$ cat config.mk
export PLATFORM = asap7
export DESIGN_NAME = bcm_scheduler
export DESIGN_NICKNAME = d
export VERILOG_FILES = /design/src/rtl/hub75_pkg.sv /design/src/rtl/oe_timer.sv /design/src/rtl/bcm_scheduler.sv
export SDC_FILE = /design/constraint.sdc
export NUM_CORES = 1
export LEC_CHECK = 0
export BUFFER_PORTS_ARGS = -buffer_cell BUFx2_ASAP7_75t_R
export CORE_MARGIN = 1.2
export CORE_UTILIZATION = 50
export CORNER = WC
export CTS_BUF_LIST = BUFx4_ASAP7_75t_R BUFx8_ASAP7_75t_R
export DETAILED_ROUTE_END_ITERATION = 10
export PLACE_DENSITY = 0.76
export SYNTH_ARGS = -nofsm -noshare
export SYNTH_HDL_FRONTEND = slang
export SYNTH_SLANG_ARGS = --single-unit
$ cat constraint.sdc
# times in ps, capacitances in fF
create_clock -name clk -period 400 [get_ports clk]
set_input_delay 100 -clock clk [delete_from_list [all_inputs] [get_ports clk]]
set_output_delay 100 -clock clk [all_outputs]
set_load 1 [all_outputs]
$ cat src/rtl/hub75_pkg.sv
//==============================================================================
// Module      : hub75_pkg
// Description : Shared types and default geometry for the HUB75 BCM scan path.
// Revision    : 1.0 - initial release
//==============================================================================
`default_nettype none

package hub75_pkg;

    typedef enum logic [2:0] {
        ST_SHIFT     = 3'd0,
        ST_WAIT_DONE = 3'd1,
        ST_LATCH     = 3'd2,
        ST_DISPLAY   = 3'd3,
        ST_BLANK     = 3'd4
    } state_t;

    localparam int c_def_rows        = 16;
    localparam int c_def_planes      = 4;
    localparam int c_def_base_cycles = 32;

endpackage

`default_nettype wire

$ cat src/rtl/oe_timer.sv
//==============================================================================
// Module      : oe_timer
// Description : Loadable down-counter timing one DISPLAY period; flags the last
//               cycle and whether the output-enable window is still open.
// Revision    : 1.0 - initial release
//==============================================================================
`default_nettype none

module oe_timer #(
    parameter int WIDTH = 8
) (
    input  logic             clk,
    input  logic             reset,
    input  logic             load,
    input  logic [WIDTH-1:0] load_val,
    input  logic [WIDTH-1:0] cut_val,
    input  logic             en,
    output logic             tc,
    output logic             on
);

    logic [WIDTH-1:0] count_q, count_d;
    logic [WIDTH-1:0] cut_q, cut_d;

    always_comb begin
        count_d = count_q;
        cut_d   = cut_q;
        if (load) begin
            count_d = load_val;
            cut_d   = cut_val;
        end else if (en && (count_q != '0)) begin
            count_d = count_q - 1'b1;
        end
    end

    always_ff @(posedge clk or posedge reset) begin
        if (reset) begin
            count_q <= '0;
            cut_q   <= '0;
        end else begin
            count_q <= count_d;
            cut_q   <= cut_d;
        end
    end

    // Counting down N..1, the window is open while the count is above the cut.
    assign tc = (count_q == WIDTH'(1));
    assign on = (count_q > cut_q);

endmodule

`default_nettype wire

$ cat src/rtl/bcm_scheduler.sv
//==============================================================================
// Module      : bcm_scheduler
// Description : Binary-code-modulation row/plane scheduler for HUB75 panels with
//               frame-synchronous buffer swap. Optional global dimming is built
//               in when BCM_BRIGHTNESS_EN is defined.
// Revision    : 1.0 - initial release
//==============================================================================
`default_nettype none

module bcm_scheduler
    import hub75_pkg::*;
#(
    parameter int BASE_CYCLES = c_def_base_cycles,
    parameter int ROWS        = c_def_rows,
    parameter int PLANES      = c_def_planes
) (
    input  logic                                        clk,
    input  logic                                        reset,
    output logic                                        shift_start,
    input  logic                                        shift_done,
    output logic [$clog2(ROWS)-1:0]                     row,
    output logic [((PLANES > 1) ? $clog2(PLANES) : 1)-1:0] plane,
    output logic                                        latch,
    output logic                                        oe_n,
    input  logic                                        swap_req,
    output logic                                        swap_ack,
    output logic                                        front_buf
`ifdef BCM_BRIGHTNESS_EN
    ,
    input  logic [7:0]                                  brightness
`endif
);

    localparam int c_row_w   = $clog2(ROWS);
    localparam int c_plane_w = (PLANES > 1) ? $clog2(PLANES) : 1;
    localparam int c_cnt_w   = $clog2(BASE_CYCLES << (PLANES - 1)) + 1;

    localparam logic [c_row_w-1:0]   c_last_row   = c_row_w'(ROWS - 1);
    localparam logic [c_plane_w-1:0] c_last_plane = c_plane_w'(PLANES - 1);

    state_t               state_q, state_d;
    logic [c_row_w-1:0]   row_q, row_d;
    logic [c_plane_w-1:0] plane_q, plane_d;
    logic                 front_buf_q, front_buf_d;

    logic [c_cnt_w-1:0]   w_disp_len;
    logic [c_cnt_w-1:0]   w_cut_len;
    logic                 w_timer_load;
    logic                 w_timer_en;
    logic                 w_timer_tc;
    logic                 w_timer_on;

    assign w_disp_len = c_cnt_w'(BASE_CYCLES) << plane_q;

`ifdef BCM_BRIGHTNESS_EN
    logic [c_cnt_w-1:0] w_on_len;

    // Lit cycles = floor(len * brightness / 256); dark for the remainder.
    assign w_on_len  = c_cnt_w'(({8'd0, w_disp_len} * {{c_cnt_w{1'b0}}, brightness}) >> 8);
    assign w_cut_len = w_disp_len - w_on_len;
`else
    assign w_cut_len = '0;
`endif

    oe_timer #(
        .WIDTH (c_cnt_w)
    ) u_oe_timer (
        .clk      (clk),
        .reset    (reset),
        .load     (w_timer_load),
        .load_val (w_disp_len),
        .cut_val  (w_cut_len),
        .en       (w_timer_en),
        .tc       (w_timer_tc),
        .on       (w_timer_on)
    );

    always_comb begin
        state_d      = state_q;
        row_d        = row_q;
        plane_d      = plane_q;
        front_buf_d  = front_buf_q;
        shift_start  = 1'b0;
        latch        = 1'b0;
        oe_n         = 1'b1;
        swap_ack     = 1'b0;
        w_timer_load = 1'b0;
        w_timer_en   = 1'b0;

        case (state_q)
            ST_SHIFT: begin
                // Reset parks the FSM in SHIFT; the pulse must stay low until release.
                shift_start = ~reset;
                state_d     = ST_WAIT_DONE;
            end
            ST_WAIT_DONE: begin
                if (shift_done) begin
                    state_d = ST_LATCH;
                end
            end
            ST_LATCH: begin
                latch        = 1'b1;
                w_timer_load = 1'b1;
                state_d      = ST_DISPLAY;
            end
            ST_DISPLAY: begin
                w_timer_en = 1'b1;
                oe_n       = ~w_timer_on;
                if (w_timer_tc) begin
                    state_d = ST_BLANK;
                end
            end
            ST_BLANK: begin
                state_d = ST_SHIFT;
                if (plane_q == c_last_plane) begin
                    plane_d = '0;
                    if (row_q == c_last_row) begin
                        row_d = '0;
                        if (swap_req) begin
                            front_buf_d = ~front_buf_q;
                            swap_ack    = 1'b1;
                        end
                    end else begin
                        row_d = row_q + 1'b1;
                    end
                end else begin
                    plane_d = plane_q + 1'b1;
                end
            end
            default: begin
                state_d = ST_SHIFT;
            end
        endcase
    end

    always_ff @(posedge clk or posedge reset) begin
        if (reset) begin
            state_q     <= ST_SHIFT;
            row_q       <= '0;
            plane_q     <= '0;
            front_buf_q <= 1'b0;
        end else begin
            state_q     <= state_d;
            row_q       <= row_d;
            plane_q     <= plane_d;
            front_buf_q <= front_buf_d;
        end
    end

    assign row       = row_q;
    assign plane     = plane_q;
    assign front_buf = front_buf_q;

endmodule

`default_nettype wire
==> metrics.yaml <==
synth_largest_area_cell: "DFFASRHQNx1"
drc_errors: 0
layout_common_cells: "43 x BUFx2, 19 x DFFASRHQNx1, 19 x TIEHIx1"
synth_area_per_cell_um2: 0.1409
cts_tree: "done"
rsz0062_at_grt: "yes"
fin_nets: 198
drtIter0Drc: 28
rows: 21
grt_pass1_wl_um: 595
ys_seq_area_frac: 0.4226
wire_per_inst_um: 1.536
wl_m4_um: 39
powerDensity_nw_per_um2: 9677
peakVddDrop_mv: 8.237
synth_area_um2: 17.04
grt.overflow.total: 0
final.period_utilization: 1.254
tightest_slew_ps: 123.9
clock_power_share: 0.122
leakage_uw: 0.2692
wl_m2_um: 122
cts_root_buf: "BUFx4"
start_util: 0.5203
maxSlewHeadroom: 0.6129
mostFrequentLayoutCell: "BUFx2"
netSwitchingFraction: 0.3968
m3_length_um: 187
ys_ff_latch: 19
yosysWarningCount: 1
areaGrowthSynthToFinish_pct: 36.70
dr.pass1.iters: 2
p_sw_uw: 89.48
die_w_um: 8.238
crit_required_ps: 300
finalMaxSlewViolations: 0
hold_viol: 0
grt_max_degree: 20
cts_buffers: 3
fin_skew_ps: 4.876
routed_via_density: 6.072
io_pins: 15
fillers: 163
dp_hpwl_um: 261.1
htreeDepth: 1
status: "finished, violations left"
power_frac_comb: 0.612
utilization: 0.7112
startpoint_type: "flop"
clockBufferDepth: 2
dpl-instance-area_um2: 21.48
synthesis.instances: 121
routed_wl_um: 361
clock_sinks: 19
grt_usage: 0.06891
worst_slack_ps: -101.8
core_um2: 32.76
die_h_um: 8.238
diodes: 0
cap_viol_max_count: 0
worstPathMaxFanout: 2
finalSetupViolations: 4
end_kind: "primary output"
dieArea_um2: 67.86
final_area_um2: 23.30
hold_slack_ps: 61.90
power_uw: 225.5
ant_nets: 0
place.gp.congestion: 0.5222
clk_pin_slew_worst_paths_ps: 33
drive_gt1_frac: 0.4352
port_buffers: 14
worstSkewPairLatency_ps: 74
cp_data_arrival_time_ps: 402
crit_type: "flop to primary output"
ctsHoldBuffers: 0
period_minus_slack_ps: 501.8
yosys.area.top_type_share: 0.4226
violations: "negative setup slack"
first_global_vias: 1340
vias: 1427
intPower_uw: 135.7
ys_top_cells_by_area: "DFFASRHQNx1 42%, AND3x1 6.7%, INVx1 5.4%"
max_freq_mhz: 1993
hold_path.class: "input port to flop"
ys_types: 31
seqPwrFrac: 0.266
==> sequential cells by signal (all words and copies together), names as in the netlist <==
name,count
u_oe_timer.count_q,9
state_q,3
row,4
front_buf,1
plane,2
==> repair_timing <==
action	4_1_cts	5_1_grt
setup buffers	9	7
endpoints found under the setup margin	4	6
gates cloned	0	0
resized for setup	15	9
pin swaps	7	7
==> per-stage QoR <==
step	worst slack [ps]	TNS (ps)	instances
detailed placement	-22.06	-22.06	217
global placement	-18.90	-18.90	217
CTS	-103.5	-192.8	230
finish	-101.8	-171.8	235
global route	-113.6	-207.9	235
floorplan	-46.84	-46.84	139
==> worst max-delay path, cell delays in order, from the launching register on <==
cell and delay (ps):
DFFASRHQNx1 96, OR2x2 44, OR4x2 65, OR5x1 79, INVx1 17, BUFx3 26
==> final timing paths <==
check | start | endpoint | slack (ps) | cells past startpoint
worst min register to register | front_buf | front_buf | 102 | 2
max in group asynchronous | reset | u_oe_timer.count_q[1] | 276 | 3
worst max register to register | state_q[1] | u_oe_timer.count_q[5] | 7 | 7
worst max-delay path | plane[0] | swap_ack | -102 | 5
worst min-delay path | shift_done | state_q[0] | 62 | 3
min in group asynchronous | reset | row[2] | 88 | 3
==> cells by family after synthesis <==
kind of cell,share of synthesized area
XOR/XNOR,0.04790
AND/OR/NAND/NOR,0.3054
flip-flops,0.4226
AO/OA/AOI/OAI,0.1360
other,0.002566
buffers and inverters,0.08554
==> area by class of cell <==
cell class	instances	area, µm²	share of cell area
multi-input cells	75	8.354	0.3586
flip-flops and latches	19	7.203	0.3091
repair buffers	53	4.155	0.1783
well taps	42	1.225	0.05257
inverters	23	1.123	0.04819
tie cells	19	0.8311	0.03567
clock buffers	4	0.4082	0.01752
==> metal layers <==
metal,track usage,share of wire,vias to the layer above
M6,0,0,0
M7,0,0,-
M4,0.01706,0.11,12
M3,0.1449,0.52,96
M5,0.02530,0.033,0
M2,0.1484,0.34,773
M1,-,-,546
==> power by group through the flow <==
stage / registers, µW / clock network (µW) / logic [µW]
4_1_cts: 59.8 / 27.5 / 129
3_3_place_gp: 60.7 / 0 / 116
3_5_place_dp: 61.0 / 0 / 118
5_1_grt: 60.9 / 28.9 / 145
6_report: 60.0 / 27.5 / 138
2_1_floorplan: 64.2 / 0 / 86.8
==> synthesized netlist by cell type, drive strengths merged <==
cell and count:
INV 23, DFFASRHQN 19, OR2 1, AO21 5, TIEHI 1, BUF 3, OAI21 2, OR4 4
OR5 4, AO33 1, AND5 3, XNOR2 5, NAND2 4, OR3 9, AO31 2, AND3 13
AND4 4, NAND3 2, AO211 1, AOI21 2, AND2 6, NOR2 2, OA21 3, OA211 1
AO221 1
Power figures use the tool's default switching activity.
